[config.mk]
export PLATFORM = ihp-sg13g2
export DESIGN_NAME = key_entry_buffer_flat
export DESIGN_NICKNAME = d
export VERILOG_FILES = /design/src/rtl/key_entry_buffer_pkg.sv /design/src/rtl/key_entry_buffer_if.sv /design/src/rtl/key_entry_buffer_inactivity_timer.sv /design/src/rtl/key_entry_buffer.sv /design/src/flat_wrapper.sv
export SDC_FILE = /design/constraint.sdc
export NUM_CORES = 1
export LEC_CHECK = 0
export ABC_AREA = 1
export BUFFER_PORTS_ARGS = -buffer_cell sg13g2_buf_1
export CAP_MARGIN = 20
export CORE_UTILIZATION = 45
export DETAILED_ROUTE_END_ITERATION = 8
export PLACE_DENSITY = 0.68
export SETUP_SLACK_MARGIN = 0.1
export SYNTH_ARGS = -nofsm -noshare
export SYNTH_HDL_FRONTEND = slang
export SYNTH_HIERARCHICAL = 1
export SYNTH_SLANG_ARGS = --single-unit
[constraint.sdc]
create_clock -name clk -period 1.8 [get_ports clk]
set_input_delay 0.36 -clock clk [delete_from_list [all_inputs] [get_ports clk]]
set_output_delay 0.36 -clock clk [all_outputs]
set_load 0.02 [all_outputs]
[src/rtl/key_entry_buffer_pkg.sv]
// rtl/key_entry_buffer_pkg.sv - shared lock package: key codes and entry FSM states
package key_entry_buffer_pkg;

   localparam logic [3:0] KEY_DIGIT_MIN  = 4'h0;
   localparam logic [3:0] KEY_DIGIT_MAX  = 4'h9;
   localparam logic [3:0] KEY_LETTER_MIN = 4'hA;
   localparam logic [3:0] KEY_LETTER_MAX = 4'hD;
   localparam logic [3:0] KEY_STAR       = 4'hE;
   localparam logic [3:0] KEY_HASH       = 4'hF;

   typedef enum logic [1:0] {
      ST_IDLE  = 2'd0,
      ST_ENTRY = 2'd1,
      ST_EMIT  = 2'd2
   } entry_state_e;

   function automatic logic is_terminator(input logic [3:0] code);
      return (code == KEY_STAR) || (code == KEY_HASH);
   endfunction

endpackage

[src/rtl/key_entry_buffer_if.sv]
// rtl/key_entry_buffer_if.sv - keypad strobe in, completed entry out
interface key_entry_buffer_if #(
   parameter int MAX_KEYS = 4
);
   logic                    key_valid;
   logic [3:0]              key_code;
   logic                    entry_valid;
   logic [4*MAX_KEYS-1:0]   entry_data;
   logic [3:0]              entry_len;
   logic                    entry_term;
   logic                    entry_err;

   modport master (
      output key_valid, key_code,
      input  entry_valid, entry_data, entry_len, entry_term, entry_err
   );

   modport slave (
      input  key_valid, key_code,
      output entry_valid, entry_data, entry_len, entry_term, entry_err
   );
endinterface

[src/rtl/key_entry_buffer_inactivity_timer.sv]
// rtl/key_entry_buffer_inactivity_timer.sv - inactivity_timer: pulses expired after CYCLES idle run cycles
module inactivity_timer #(
   parameter int unsigned CYCLES = 250_000_000
) (
   input  logic clk,
   input  logic reset,
   input  logic restart,
   input  logic run,
   output logic expired
);
   localparam int W = (CYCLES > 1) ? $clog2(CYCLES) : 1;
   localparam logic [W-1:0] LAST = W'(CYCLES - 1);

   logic [W-1:0] cnt_q;

   // A restart in the firing cycle wins, so a late key never times out.
   assign expired = run && !restart && (cnt_q == LAST);

   always_ff @(posedge clk) begin
      if (reset || restart || !run || (cnt_q == LAST)) begin
         cnt_q <= '0;
      end else begin
         cnt_q <= cnt_q + 1'b1;
      end
   end
endmodule

[src/rtl/key_entry_buffer.sv]
// rtl/key_entry_buffer.sv - collects keypad digits into one entry terminated by '*' or '#'
module key_entry_buffer
   import key_entry_buffer_pkg::*;
#(
   parameter int          MAX_KEYS       = 4,
   parameter int unsigned TIMEOUT_CYCLES = 250_000_000
) (
   input  logic                clk,
   input  logic                reset,
   input  logic                enable,
   input  logic                clear,
   key_entry_buffer_if.slave   kif,
   output logic                timeout,
   output logic [3:0]          key_count,
   output logic                busy
);
   localparam int         DW      = 4 * MAX_KEYS;
   localparam logic [3:0] MAX_CNT = 4'(MAX_KEYS);

   entry_state_e  state_q;
   logic [DW-1:0] buf_q, shift_d, entry_data_q;
   logic [3:0]    count_q, entry_len_q;
   logic          ovf_q, entry_valid_q, entry_term_q, entry_err_q, timeout_q;
   logic          accept, key_term, tmr_expired;

   assign accept   = kif.key_valid && enable && !clear;
   assign key_term = is_terminator(kif.key_code);

   always_comb begin
      shift_d      = buf_q << 4;
      shift_d[3:0] = kif.key_code;
   end

   inactivity_timer #(.CYCLES(TIMEOUT_CYCLES)) u_timer (
      .clk     (clk),
      .reset   (reset),
      .restart (accept),
      .run     (state_q == ST_ENTRY),
      .expired (tmr_expired)
   );

   always_ff @(posedge clk) begin
      if (reset) begin
         state_q       <= ST_IDLE;
         buf_q         <= '0;
         count_q       <= '0;
         ovf_q         <= 1'b0;
         entry_valid_q <= 1'b0;
         entry_data_q  <= '0;
         entry_len_q   <= '0;
         entry_term_q  <= 1'b0;
         entry_err_q   <= 1'b0;
         timeout_q     <= 1'b0;
      end else begin
         entry_valid_q <= 1'b0;
         timeout_q     <= 1'b0;
         if (clear) begin
            state_q <= ST_IDLE;
            buf_q   <= '0;
            count_q <= '0;
            ovf_q   <= 1'b0;
         end else begin
            case (state_q)
               ST_IDLE: begin
                  if (accept && key_term) begin
                     entry_data_q  <= '0;
                     entry_len_q   <= '0;
                     entry_term_q  <= (kif.key_code == KEY_HASH);
                     entry_err_q   <= 1'b0;
                     entry_valid_q <= 1'b1;
                     state_q       <= ST_EMIT;
                  end else if (accept) begin
                     buf_q   <= DW'(kif.key_code);
                     count_q <= 4'd1;
                     state_q <= ST_ENTRY;
                  end
               end
               ST_ENTRY: begin
                  if (accept && key_term) begin
                     entry_data_q  <= buf_q;
                     entry_len_q   <= count_q;
                     entry_term_q  <= (kif.key_code == KEY_HASH);
                     entry_err_q   <= ovf_q;
                     entry_valid_q <= 1'b1;
                     state_q       <= ST_EMIT;
                  end else if (accept) begin
                     // A full buffer keeps the first MAX_KEYS keys and only flags overflow.
                     if (count_q < MAX_CNT) begin
                        buf_q   <= shift_d;
                        count_q <= count_q + 4'd1;
                     end else begin
                        ovf_q <= 1'b1;
                     end
                  end else if (tmr_expired) begin
                     timeout_q <= 1'b1;
                     buf_q     <= '0;
                     count_q   <= '0;
                     ovf_q     <= 1'b0;
                     state_q   <= ST_IDLE;
                  end
               end
               ST_EMIT: begin
                  buf_q   <= '0;
                  count_q <= '0;
                  ovf_q   <= 1'b0;
                  state_q <= ST_IDLE;
               end
               default: state_q <= ST_IDLE;
            endcase
         end
      end
   end

   assign kif.entry_valid = entry_valid_q;
   assign kif.entry_data  = entry_data_q;
   assign kif.entry_len   = entry_len_q;
   assign kif.entry_term  = entry_term_q;
   assign kif.entry_err   = entry_err_q;
   assign timeout         = timeout_q;
   assign key_count       = count_q;
   assign busy            = (state_q == ST_ENTRY);
endmodule

[src/flat_wrapper.sv]
// flat-port wrapper written by rule: the top's interface ports become plain ports
module key_entry_buffer_flat import key_entry_buffer_pkg::*;
#(
   parameter int          MAX_KEYS       = 4,
   parameter int unsigned TIMEOUT_CYCLES = 250_000_000
)
  (clk, reset, enable, clear, timeout, key_count, busy, kif_key_valid, kif_key_code, kif_entry_valid, kif_entry_data, kif_entry_len, kif_entry_term, kif_entry_err);
  key_entry_buffer_if #(.MAX_KEYS(MAX_KEYS)) kif_i ();
  input  logic clk;
  input  logic reset;
  input  logic enable;
  input  logic clear;
  output logic timeout;
  output logic [3:0] key_count;
  output logic busy;
  input wire logic [$bits(kif_i.key_valid)-1:0] kif_key_valid;
  input wire logic [$bits(kif_i.key_code)-1:0] kif_key_code;
  output wire logic [$bits(kif_i.entry_valid)-1:0] kif_entry_valid;
  output wire logic [$bits(kif_i.entry_data)-1:0] kif_entry_data;
  output wire logic [$bits(kif_i.entry_len)-1:0] kif_entry_len;
  output wire logic [$bits(kif_i.entry_term)-1:0] kif_entry_term;
  output wire logic [$bits(kif_i.entry_err)-1:0] kif_entry_err;
  assign kif_i.key_valid = kif_key_valid;
  assign kif_i.key_code = kif_key_code;
  assign kif_entry_valid = kif_i.entry_valid;
  assign kif_entry_data = kif_i.entry_data;
  assign kif_entry_len = kif_i.entry_len;
  assign kif_entry_term = kif_i.entry_term;
  assign kif_entry_err = kif_i.entry_err;
  key_entry_buffer #(.MAX_KEYS(MAX_KEYS), .TIMEOUT_CYCLES(TIMEOUT_CYCLES)) u_core (.clk(clk), .reset(reset), .enable(enable), .clear(clear), .kif(kif_i), .timeout(timeout), .key_count(key_count), .busy(busy));
endmodule
## Word-level counts from Yosys, hierarchy flattened

Index checks and enable logic that the tools add are counted.

- Add/subtract/negate cells: 2
- Bitwise gates (word level): 3
- Magnitude comparators: 1
- Eq/ne operators: 16
- Reduce and logical (&&, ||, !) cells: 25
- Multiplexer cells: 36

Operators by type and width:

| operator | count |
|---|---|
| $mux 16 | 8 |
| $pmux 16 s3 | 1 |
| $mux 4 | 8 |
| $pmux 16 s2 | 1 |
| $add 28x1->28 const B | 1 |
| $eq 28x28->1 const B | 1 |
| $pmux 4 s3 | 1 |
| $mux 2 | 5 |
| $ne 3x1->1 const B | 3 |
| $ne 3x3->1 const B | 3 |
| $eq 4x4->1 const B | 2 |
| $mux 1 | 8 |
| $pmux 4 s2 | 1 |
| $reduce_and 4->1 | 2 |
| $ne 2x1->1 const B | 3 |
| $reduce_and 3->1 | 2 |
| $reduce_and 6->1 | 1 |
| $logic_and 1x1->1 | 5 |
| $reduce_or 5->1 | 1 |
| $add 4x1->4 const B | 1 |
| $logic_or 1x1->1 | 4 |
| $lt 4x3->1 const B | 1 |
| $ne 2x2->1 const B | 2 |
| $pmux 1 s2 | 2 |
| 10 further kinds | 16 |

- Bits in registers: 75
- Logic and storage cells: 94
- Input bits: 9

## Longest topological paths before layout

Gate-level depths: netlist of run 1.

- Word-level depth: 9
- Depth in mapped cells: 13
- Mapped depth without buffers: 12

## Hierarchy

Netlist of run 1, hierarchy kept.

By module, submodules not included:

| module | instances | cells each | sequential area each (um^2) | area an instance (um^2) |
|---|---|---|---|---|
| key_entry_buffer | 1 | 230 | 2,302.5 | 4,103.5 |
| inactivity_timer | 1 | 158 | 1,371.7 | 2,449.4 |

## Worst setup path before layout of run 1

OpenSTA, ideal clock, no wires.

- Path type: flip-flop to flip-flop
- From: reg u_core.u_timer.cnt_q[2]
- To: reg u_core.u_timer.cnt_q[26]
- Period minus slack after synthesis: 1,736 ps
- Setup time: 126 ps
- Required time: 1,674 ps
- Setup slack: 64 ps
- Arrival: 1,610 ps
- Cell stages (with the launch flop): 11
- Cells stage by stage: dfrbpq_1 -> inv_8 -> nor3_2 -> nand4_1 -> nor3_2 -> nand4_1 -> nor3_2 -> nand4_1 -> nor3_2 -> nand3_1 -> a21oi_1

- Cells in the longest elaborated chain, start to end: 2
- Elaborated cells between the ends (all ways): 3
- Those cells by class: 1 x add/sub; 1 x eq/ne; 1 x reduce/logical

RTL lines:

| item | RTL line | text |
|---|---|---|
| start, declared | key_entry_buffer_inactivity_timer.sv:14 | `logic [W-1:0] cnt_q;` |
| start signal, assigned | key_entry_buffer_inactivity_timer.sv:23 | `cnt_q <= cnt_q + 1'b1;` |
| parallel branches: the longest is 2 deep, another holds $add 28x1->28 | n/a |  |

Several ways; the timed one is not identified.
A chain may end at the register's enable or synchronous reset.

## Worst setup path after layout of run 1

- From: reg u_core.u_timer.cnt_q[16]
- To: reg u_core.buf_q[13]

- Cells in the longest elaborated chain, start to end: 4

RTL lines:

| item | RTL line | text |
|---|---|---|
| $eq 28x28->1 | key_entry_buffer_inactivity_timer.sv:17 | `assign expired = run && !restart && (cnt_q == LAST);` |
| $logic_and 1x1->1 | key_entry_buffer_inactivity_timer.sv:17 |  |
| via u_core.tmr_expired | key_entry_buffer.sv:24 | `logic accept, key_term, tmr_expired;` |
| $ne 3x1->1 (no source line) | n/a |  |
| $reduce_and 6->1 (no source line) | n/a |  |
| end signal, assigned | key_entry_buffer.sv:73 | `buf_q <= DW'(kif.key_code);` |
| end signal, assigned | key_entry_buffer.sv:89 | `buf_q <= shift_d;` |
| end, declared | key_entry_buffer.sv:21 | `logic [DW-1:0] buf_q, shift_d, entry_data_q;` |

The timed path passes the listed nets, and every way through them passes these cells.

==> results of run 1 <==
## flip-flops by register name, summed over array words and instances, names as in the netlist
name	flops
u_core/kif.entry_data	16
u_core/buf_q	16
u_core/timeout	1
u_core/state_q	2
u_core/kif.entry_len	4
u_core/u_timer/cnt_q	28
u_core/kif.entry_err	1
u_core/kif.entry_valid	1
u_core/ovf_q	1
u_core/kif.entry_term	1
u_core/key_count	4
## layout make-up
type,count,area share [%]
clock inverter,5,0.340
multi-input combinational,254,30.7
timing repair buffer,89,8.41
inverter,39,2.95
sequential,75,46.0
tie,75,6.80
clock buffer,17,4.89
## report_power, final
group | switching [W] | internal [W]
sequential | 0.00000247 | 0.00226
clock | 0.000436 | 0.000678
combinational | 0.0000648 | 0.0000227
total | 0.000503 | 0.00296
## final timing paths
path	from	endpoint	slack, ps	depth (start not counted)
max	u_core/u_timer/cnt_q[16]	u_core/buf_q[13]	170	12
min	kif_key_code[1]	u_core/buf_q[1]	240	3
max reg2reg	u_core/u_timer/cnt_q[16]	u_core/buf_q[13]	170	12
min reg2reg	u_core/kif.entry_term	u_core/kif.entry_term	280	2
## worst register-to-register path, stage by stage, from the launching register on
cell and delay (ps):
dfrbpq_1 210, nor2_1 80, nand3_1 100, nor4_2 130
nand3_1 180, nor4_2 160, nor3_2 90, nor2_2 90
nand3_1 140, buf_4 130, buf_2 100, nand2_2 40
a21oi_2 50
## metal layers
metal   wire (µm)  up-vias  part of all wire (%)  track usage, %
Metal2       5670     1272                    50            15.1
Metal4        178        2                   1.6          0.0377
Metal5         16        -                  0.14               0
Metal1          -     1598                     -               -
Metal3       5370       43                    48            11.6
## cell families (layout without fill, tap and decap cells)
| group | after synthesis | after routing | synth area share [%] |
|---|---|---|---|
| flip-flops | 75 | 75 | 56.1 |
| XOR/XNOR | 1 | 1 | 0.222 |
| other | 2 | 75 | 0.222 |
| AO/OA/AOI/OAI | 52 | 52 | 8.74 |
| buffers and inverters | 57 | 150 | 7.03 |
| AND/OR/NAND/NOR | 201 | 201 | 27.7 |
## cells in the final DEF, fill, tap and decap left out
| cell type | n |
|---|---|
| a21oi_1 | 15 |
| a21oi_2 | 13 |
| nand2b_2 | 1 |
| dfrbpq_1 | 72 |
| buf_1 | 80 |
| nand2b_1 | 5 |
| nor2_2 | 11 |
| nor2b_2 | 5 |
| dfrbpq_2 | 3 |
| buf_8 | 16 |
| buf_4 | 3 |
| xnor2_1 | 1 |
| and3_1 | 1 |
| tiehi | 75 |
| nor3_1 | 21 |
| inv_8 | 1 |
| and2_1 | 1 |
| nand2_2 | 22 |
| nand3_1 | 9 |
| inv_1 | 39 |
| inv_2 | 3 |
| nor3_2 | 8 |
| a22oi_1 | 17 |
| nand2_1 | 36 |
| nor4_1 | 1 |
| nand4_1 | 19 |
| inv_4 | 1 |
| nor2b_1 | 5 |
| buf_2 | 7 |
| o21ai_1 | 7 |
| nor2_1 | 54 |
| nor4_2 | 2 |
## cell usage after synthesis
cell      count  area share, %
xnor2_1       1           0.22
nand2_2      21            3.5
a21oi_2      13            2.9
nand4_1      19            3.2
nor3_1       23            3.2
nor3_2        6            1.5
and3_1        1           0.19
nor2b_1       5           0.69
nor2_1       57            6.3
inv_4         1           0.17
tiehi         2           0.22
o21ai_1       7           0.97
buf_1        14            1.6
a21oi_1      15            2.1
inv_8         1           0.28
nor2_2        8            1.3
inv_2         3           0.33
buf_2         1           0.14
and2_1        1           0.14
a22oi_1      17            2.8
buf_16        2            1.4
nand2b_2      1           0.22
nand2b_1      5           0.69
nand3_1       9            1.2
buf_8         1           0.36
nand2_1      37            4.1
nor4_1        3           0.50
nor2b_2       5           0.97
inv_1        34            2.8
dfrbpq_1     75             56
## per-stage QoR
step	TNS [ps]	hold WS (ps)	util (%)	worst slack, ps	instance area, µm²
after floorplan	0	247	-	96.7	7090
after global placement	0	255	52.8	149	7420
after detailed placement	0	262	52.8	63.8	7420
after CTS	0	229	55.8	108	7850
after global routing	-7.34	214	56.9	-7.34	8010
final	0	242	56.9	173	8010
## timing repair
item,in CTS,in global routing
setup endpoints to repair,10,32
cloned,0,0
pin swaps,1,3
gates resized for setup,2,14
setup buffers,0,13
==> flow_metrics.env, run 1 <==
export IMPL_seqCellArea_um2=3680
export IMPL_yosysWarnings=5
export IMPL_numCtsBuffers=17
export IMPL_fin_crit_sh_pct=90.4
export IMPL_diodes=0
export IMPL_portBuffers=37
export IMPL_well_tap_count=0
export IMPL_tightest_slew_ps=280
export IMPL_clkSinkCount=75
export IMPL_die_area_um2=24200
export IMPL_timing_critical_path_buf_inv=2
export IMPL_cts_hold_buffers=0
export IMPL_vias=2915
export IMPL_synth_seq_cells=75
export IMPL_layout_drive_gt1_share_pct=17.3
export IMPL_fillCellCount=794
export IMPL_wl_per_cell_um=20.3
export IMPL_num_rows=31
export IMPL_drv_fanout=1
export IMPL_multi_input_area_um2=2450
export IMPL_slew_viol_final=0
export IMPL_drt_total_wl_um=11200
export IMPL_hpwl_um=8720
export IMPL_critPathMaxFanout=7
export IMPL_critPathKind="reg2reg"
export IMPL_slowest_delay_ps=210
export IMPL_firstDrtPassIters=4
export IMPL_min_path_type="in2reg"
export IMPL_grt_use_total_pct=6.60
export IMPL_syn_area_per_cell_um2=16.9
export IMPL_worstSetupStartpointType="flip-flop"
export IMPL_ir_drop_mv=8.23
export IMPL_cts_path_max_buffers=2
export IMPL_antenna_found_initial=0
export IMPL_powerDensity_nw_per_um2=432
export IMPL_dr_first_iter_drc_count=150
export IMPL_drc=0
export IMPL_violations="max-fanout violations"
export IMPL_grt_max_degree=17
export IMPL_clock_latency_ps=330
export IMPL_hold_violations=0
export IMPL_start_util_pct=46.6
export IMPL_cp_required_ps=2010
export IMPL_area_growth_pct=22.2
export IMPL_cp_top_family="simple AND/OR/NAND/NOR gates"
export IMPL_vias_per_cell=5.26
export IMPL_rsz0062_at_grt="yes"
export IMPL_cp_cell_sequence="nor2_1 > nand3_1 > nor4_2 > nand3_1 > nor4_2 > nor3_2 > nor2_2 > nand3_1 > buf_4 > buf_2 > nand2_2 > a21oi_2"
export IMPL_clkTransAtPathRegs_ps=30
export IMPL_grt_pass1_wl_um=18100
export IMPL_cts_root_buffer="buf_4"
export IMPL_leakage_nw=404
export IMPL_place_gp_congestion=0.477
export IMPL_cpMaxStageDelayCell="dfrbpq_1"
export IMPL_antenna_left=0
export IMPL_cp_end_kind="flip-flop"
export IMPL_yosysUniqueCellTypes=30
export IMPL_synth_cells=388
export IMPL_core_area_um2=14100
export IMPL_setup_viol=0
export IMPL_overflow=0
export IMPL_synth_seq_area_share_pct=56.1
export IMPL_outcome="finished, violations left"
export IMPL_die_w_um=156
export IMPL_cp_data_arrival_time_ps=1840
export IMPL_cts_tree="built"
export IMPL_crit_path_frequent_cell="nand3_1"
export IMPL_cts_max_level=4
export IMPL_nets=560
export IMPL_die_h_um=156
export IMPL_max_freq_mhz=615
export IMPL_instances_no_fill=554
export IMPL_layout_min_cycle_time_ps=1630
export IMPL_netlist_area_um2=6550
export IMPL_finalPower_w=0.00346
export IMPL_top_level_ports=38
export IMPL_maxCapViolCount=0
export IMPL_relSlewSlack_pct=88.8
export IMPL_placedCellCount=519
export IMPL_grt_pass1_vias=3006
export IMPL_finClkSkew_ps=2.76
Note: power is estimated with default switching activity, not from simulation.
==> run 2, diff against run 1 <==
Settings changed: PLACE_DENSITY 0.68 to 0.65.
Clock period 1.8 ns to 1.84 ns, I/O delays scaled along.
==> run 2 against run 1 <==
The run still ends with max-fanout violations unresolved. Critical path depth unchanged. Setup slack worse by 64 ps. Clock-buffer cell count unchanged. Via count increased by 0.82%. Core utilization rose by 1.8 points. Design area increased by 3.2%. First-iteration DRC count decreased by 23%. Cell count rose by 1.8%. Non-clock buffer count up 10. Global-route usage fell by 0.16 points. Clock skew up 2.4 ps. Die area stayed put. Critical path type unchanged. Largest cell class unchanged.
==> flow_metrics.env, run 2 (same netlist as run 1, synthesis figures left out) <==
export IMPL_outcome="finished, violations left"
export IMPL_violations="max-fanout violations"
export IMPL_slew_viol_final=0
export IMPL_largest_register_ffs=28
export IMPL_well_tap_count=0
export IMPL_fin_setup_tns_ps=0
export IMPL_wl_per_cell_um=19.8
export IMPL_drt_total_wl_um=11200
export IMPL_cpMaxStageDelayCell="dfrbpq_2"
export IMPL_relSlewSlack_pct=90.4
export IMPL_internal_power_w=0.00291
export IMPL_vias_per_cell=5.21
export IMPL_cp_endpoint="u_core/u_timer/cnt_q[27]"
export IMPL_die_h_um=156
export IMPL_portBuffers=37
export IMPL_area_growth_pct=26.1
export IMPL_critPathLaunch="u_core/u_timer/cnt_q[0]"
export IMPL_crit_path_frequent_cell="nor3_2"
export IMPL_vias=2939
export IMPL_hpwl_um=8400
export IMPL_cp_data_arrival_time_ps=1930
export IMPL_critPathMaxFanout=5
export IMPL_num_rows=31
export IMPL_setup_viol=0
export IMPL_layout_drive_gt1_share_pct=18.4
export IMPL_instances_no_fill=564
export IMPL_top_level_ports=38
export IMPL_maxCapViolCount=0
export IMPL_grt_pass1_wl_um=17800
export IMPL_overflow=0
export IMPL_min_path_type="in2reg"
export IMPL_max_freq_mhz=578
export IMPL_leakage_nw=399
export IMPL_cts_max_level=4
export IMPL_rsz0062_at_grt="yes"
export IMPL_numCtsBuffers=17
export IMPL_rrSetupSlack_ps=110
export IMPL_cts_root_buffer="buf_4"
export IMPL_slowest_delay_ps=190
export IMPL_clkSinkCount=75
export IMPL_grt_use_total_pct=6.44
export IMPL_p_sw_w=0.000497
export IMPL_dr_first_iter_drc_count=115
export IMPL_die_area_um2=24200
export IMPL_place_gp_congestion=0.482
export IMPL_antenna_found_initial=0
export IMPL_cts_hold_buffers=0
export IMPL_hold_violations=0
export IMPL_worstSetupStartpointType="flip-flop"
export IMPL_start_util_pct=46.6
export IMPL_finClkSkew_ps=5.14
export IMPL_p_sw_share_pct=14.6
export IMPL_core_area_um2=14100
export IMPL_grt_pass1_vias=3038
export IMPL_cts_tree="built"
export IMPL_reg2reg_from="u_core/u_timer/cnt_q[0]"
export IMPL_seqPwrFrac_pct=64.9
export IMPL_r2r_cells=12
export IMPL_critPathKind="reg2reg"
export IMPL_fin_crit_sh_pct=94.1
export IMPL_layout_min_cycle_time_ps=1730
export IMPL_powerDensity_nw_per_um2=412
export IMPL_drv_fanout=1
export IMPL_antenna_left=0
export IMPL_fillCellCount=754
export IMPL_final_common_cell="buf_1"
export IMPL_placedCellCount=514
export IMPL_diodes=0
export IMPL_grt_max_degree=17
export IMPL_final_cell_mix="82 x buf_1, 75 x tiehi, 74 x dfrbpq_1"
export IMPL_comb_power_share_pct=3.1
export IMPL_ir_drop_mv=6.66
export IMPL_cp_end_kind="flip-flop"
export IMPL_drc=0
export IMPL_r2r_end="u_core/u_timer/cnt_q[27]"
export IMPL_tightest_slew_ps=241
export IMPL_cp_cell_sequence="nand2_2 > nor3_2 > nand4_1 > nor3_2 > nand4_1 > buf_2 > nor3_2 > nand4_1 > buf_2 > nor3_2 > nand3_1 > a21oi_1"
export IMPL_clock_latency_ps=330
export IMPL_top_register="u_core/u_timer/cnt_q"
export IMPL_clockPowerShare_pct=32.0
export IMPL_firstDrtPassIters=4
export IMPL_nets=570
export IMPL_clkTransAtPathRegs_ps=30
export IMPL_cts_path_max_buffers=2
export IMPL_die_w_um=156
export IMPL_cp_required_ps=2040
-- run 2: layer usage --
metal | vias to the layer above | GRT usage, % | routed length, µm | share of wire, %
Metal5 | - | 0 | 0 | 0
Metal4 | 0 | 0 | 141 | 1.3
Metal3 | 28 | 11.1 | 5310 | 48
Metal2 | 1295 | 15.1 | 5720 | 51
Metal1 | 1616 | - | - | -
-- run 2: repair_timing --
| action | CTS | global route |
|---|---|---|
| endpoints found under the setup margin | 6 | 32 |
| pin swaps | 2 | 18 |
| endpoints found under the hold margin | 0 | 0 |
| setup buffers | 1 | 27 |
| gates resized for setup | 1 | 34 |
-- run 2: worst min-delay path by stage --
stage,start,endpoint,slack (ps),cells after the start
floorplan,u_core/u_timer/cnt_q[0],u_core/u_timer/cnt_q[0],260,1
global route,kif_key_code[1],u_core/buf_q[1],210,3
CTS,kif_key_code[1],u_core/buf_q[1],220,3
global placement,u_core/u_timer/cnt_q[0],u_core/u_timer/cnt_q[0],270,1
finish,kif_key_code[1],u_core/buf_q[1],240,3
detailed placement,u_core/u_timer/cnt_q[0],u_core/u_timer/cnt_q[0],280,1
-- run 2: through the flow --
| stage | hold WS (ps) | total power, W | instance area (µm²) | setup WS (ps) | util (%) |
|---|---|---|---|---|---|
| final | 240 | 0.00341 | 8260 | 109 | 58.8 |
| after global placement | 269 | 0.00231 | 7390 | 152 | 52.5 |
| after detailed placement | 279 | 0.00231 | 7390 | 94.8 | 52.5 |
| after CTS | 222 | 0.00341 | 7830 | 106 | 55.7 |
| after global routing | 212 | 0.00352 | 8260 | -86.2 | 58.8 |
| after floorplan | 258 | 0.00230 | 7080 | 104 | - |
-- run 2: layout make-up --
type,instances,area [µm²],share of cell area [%]
clock inverters,5,27.2,0.329
tie cells,75,544,6.59
repair buffers,99,907,11.0
inverters,39,249,3.01
multi-input cells,254,2470,29.9
clock buffers,17,392,4.74
flip-flops and latches,75,3680,44.5
-- run 2: power groups by stage --
| stage | clock network, W | logic (W) | registers, W |
|---|---|---|---|
| 2_1_floorplan | 0 | 0.0000675 | 0.00223 |
| 3_3_place_gp | 0 | 0.0000777 | 0.00223 |
| 3_5_place_dp | 0 | 0.0000791 | 0.00223 |
| 4_1_cts | 0.00112 | 0.0000797 | 0.00221 |
| 5_1_grt | 0.00119 | 0.000117 | 0.00221 |
| 6_report | 0.00109 | 0.000105 | 0.00221 |
-- run 2: critical path: cells and delay by family, from the launching register on --
kind / cells / cell delay [ps]
AO/OA/AOI/OAI: 1 / 80
AND/OR/NAND/NOR: 9 / 1110
flip-flops: 1 / 190
buffers and inverters: 2 / 230
==> run 3, diff against run 2 <==
Settings changed: ABC_AREA 1 to 0, PLACE_DENSITY 0.65 to 0.73.
==> run 3 against run 2 <==
The flow still finishes with violations (max-fanout violations). Highest routed layer is now Metal5. Hold slack worse by 38 ps. Sequential cell count is the same. Clock power about the same. Critical endpoint is now u_core/buf_q[4]. Clock-buffer cell count unchanged. Design area is 7.4% lower.
==> flow_metrics.env, run 3 <==
export IMPL_outcome="finished, violations left"
export IMPL_violations="max-fanout violations"
export IMPL_hold_violations=0
export IMPL_num_rows=31
export IMPL_synthTopCellsByArea="dfrbpq_1 58%, nor2_1 6.0%, xor2_1 4.1%"
export IMPL_pre_cts_ws_ps=18.3
export IMPL_netlist_area_um2=6390
export IMPL_synth_cells=357
export IMPL_clockPowerShare_pct=32.4
export IMPL_critPathKind="reg2reg"
export IMPL_area_growth_pct=19.7
export IMPL_cp_end_kind="flip-flop"
export IMPL_leakage_nw=421
export IMPL_synth_seq_cells=75
export IMPL_whs_path_depth=2
export IMPL_worstSetupStartpointType="flip-flop"
export IMPL_antenna_found_initial=0
export IMPL_yosysMostFrequentCell="dfrbpq_1"
export IMPL_overflow=0
export IMPL_cp_data_arrival_time_ps=1840
export IMPL_final_area_um2=7650
export IMPL_fin_crit_sh_pct=89.3
export IMPL_grt_use_total_pct=6.37
export IMPL_layout_min_cycle_time_ps=1640
export IMPL_comb_power_share_pct=1.8
export IMPL_rsz0062_at_grt="no"
export IMPL_fillCellCount=767
export IMPL_reg2reg_from="u_core/u_timer/cnt_q[26]"
export IMPL_antenna_left=0
export IMPL_powerDensity_nw_per_um2=439
export IMPL_placedCellCount=475
export IMPL_internal_power_w=0.00288
export IMPL_start_util_pct=46.0
export IMPL_place_gp_congestion=0.505
export IMPL_grt_max_degree=17
export IMPL_vias_per_cell=5.54
export IMPL_synth_ff_type="dfrbpq_1"
export IMPL_multi_input_area_um2=2400
export IMPL_slowest_delay_ps=230
export IMPL_syn_area_per_cell_um2=17.9
export IMPL_ir_drop_mv=6.77
export IMPL_seqPwrFrac_pct=65.9
export IMPL_maxCapViolCount=0
export IMPL_numCtsBuffers=17
export IMPL_yosysUniqueCellTypes=34
export IMPL_cp_top_family="simple AND/OR/NAND/NOR gates"
export IMPL_wl_per_cell_um=20.8
export IMPL_crit_path_frequent_cell="nand4_1"
export IMPL_r2r_cells=9
export IMPL_finClkSkew_ps=3.22
export IMPL_timing_critical_path_buf_inv=1
export IMPL_diodes=0
export IMPL_top_level_ports=38
export IMPL_seqCellArea_um2=3680
export IMPL_grt_pass1_vias=2850
export IMPL_cpMaxStageDelayCell="nor3_1"
export IMPL_core_area_um2=13900
export IMPL_cts_tree="built"
export IMPL_top_register="u_core/u_timer/cnt_q"
export IMPL_die_h_um=154
export IMPL_fin_setup_tns_ps=0
export IMPL_firstDrtPassIters=4
export IMPL_clkTransAtPathRegs_ps=30
export IMPL_cts_max_level=4
export IMPL_rrSetupSlack_ps=200
export IMPL_drv_fanout=1
export IMPL_portBuffers=37
export IMPL_instances_no_fill=500
export IMPL_cts_path_max_buffers=2
export IMPL_yosysWarnings=5
export IMPL_largest_register_ffs=28
export IMPL_timing_final_ws_setup_ps=198
export IMPL_synth_top_area_share_pct=57.5
export IMPL_p_sw_w=0.000471
export IMPL_final_cell_mix="75 x tiehi, 74 x dfrbpq_1, 64 x buf_1"
export IMPL_drc=0
export IMPL_min_path_type="in2reg"
export IMPL_cp_required_ps=2040
export IMPL_cp_cell_sequence="nand4_1 > nor3_1 > nand4_1 > nor3_2 > and2_2 > a221oi_1 > buf_1 > nand2_2 > o21ai_1"
export IMPL_dr_first_iter_drc_count=184
export IMPL_ys_top_cells_by_count="75 x dfrbpq_1, 53 x nor2_1, 24 x o21ai_1, 22 x a22oi_1, 20 x nand3_1"
export IMPL_relSlewSlack_pct=84.2
export IMPL_hpwl_um=8050
export IMPL_setup_viol=0
export IMPL_r2r_end="u_core/buf_q[4]"
export IMPL_p_sw_share_pct=14.0
export IMPL_cts_root_buffer="buf_4"
export IMPL_clkSinkCount=75
export IMPL_vias=2769
export IMPL_cts_hold_buffers=0
export IMPL_final_common_cell="tiehi"
export IMPL_layout_drive_gt1_share_pct=8.20
export IMPL_worst_hold_path_endpoint="u_core/state_q[0]"
export IMPL_post_route_util_pct=55.1
export IMPL_nets=506
export IMPL_critPathMaxFanout=4
export IMPL_placed_area_um2=7190
export IMPL_slew_viol_final=0
export IMPL_grt_pass1_wl_um=17400
export IMPL_well_tap_count=0
export IMPL_synth_seq_area_share_pct=57.5
export IMPL_min_delay_start="clear"
export IMPL_clock_latency_ps=330
export IMPL_synth_top_area_cell="dfrbpq_1"
export IMPL_drt_total_wl_um=10400
export IMPL_die_area_um2=23800
export IMPL_max_freq_mhz=609
export IMPL_tightest_slew_ps=395
export IMPL_die_w_um=154
[run 3: cell types whose count changed after synthesis, moves of 5 or more]
cell	previous run	this run
a21oi_1	15	9
a21oi_2	13	0
a22oi_1	17	22
inv_1	34	18
nand2_1	37	18
nand2_2	21	10
nand3_1	9	20
nand4_1	19	14
nor2_2	8	0
nor3_1	23	7
nor3_2	6	0
o21ai_1	7	24
xor2_1	0	18
[run 3: logic make-up (layout without fill, tap and decap cells)]
logic type	count (synthesis)	in the layout	share of synthesized area [%]
xor gates and xnor gates	22	22	5.00
other	2	75	0.227
buffers and inverters	38	108	4.83
and+or+nand+nor	161	161	23.0
DFF	75	75	57.5
AOI/OAI and AO/OA	58	58	9.10
muxes	1	1	0.284
[run 3: metrics by stage]
step           hold WS [ps]  power (W)
2_1_floorplan           264    0.00228
3_3_place_gp            279    0.00229
3_5_place_dp            282    0.00229
4_1_cts                 189    0.00338
5_1_grt                 187    0.00346
6_report                202    0.00335
[run 3: area by class of cell]
cell class                 count  share of cell area (%)
clock buffer                  17                    5.12
clock inverter                 5                   0.356
multi-input combinational    242                    31.4
tie                           75                    7.12
sequential                    75                    48.1
timing repair buffer          68                    6.69
inverter                      18                    1.28
[run 3: what timing repair did]
| action | in CTS | in global routing |
|---|---|---|
| gates resized for setup | 1 | 4 |
| pin swaps | 0 | 6 |
| setup buffers | 0 | 3 |
| setup endpoints to repair | 8 | 17 |
[run 3: metal layers]
| layer | wire, µm | global-route usage [%] | up-vias | share of wire (%) |
|---|---|---|---|---|
| Metal1 | - | - | 1485 | - |
| Metal2 | 5760 | 16.5 | 1229 | 55 |
| Metal3 | 4470 | 9.76 | 51 | 43 |
| Metal4 | 144 | 0 | 4 | 1.4 |
| Metal5 | 11 | 0 | - | 0.11 |
[run 3: power groups by stage]
stage,clock network [W],logic [W],registers (W)
detailed placement,0,0.0000553,0.00223
CTS,0.00111,0.0000557,0.00221
global placement,0,0.0000547,0.00223
finish,0.00109,0.0000590,0.00221
floorplan,0,0.0000447,0.00223
global route,0.00118,0.0000678,0.00221
[run 3: how the worst max path moves through the flow]
stage | from | to | depth (start not counted) | slack, ps
5_1_grt | u_core/u_timer/cnt_q[26] | u_core/buf_q[15] | 9 | 30
3_3_place_gp | clear | u_core/buf_q[15] | 8 | 130
6_report | u_core/u_timer/cnt_q[26] | u_core/buf_q[4] | 9 | 200
3_5_place_dp | clear | u_core/buf_q[15] | 8 | 20
4_1_cts | u_core/u_timer/cnt_q[11] | u_core/buf_q[15] | 9 | 100
2_1_floorplan | clear | u_core/key_count[2] | 10 | 380
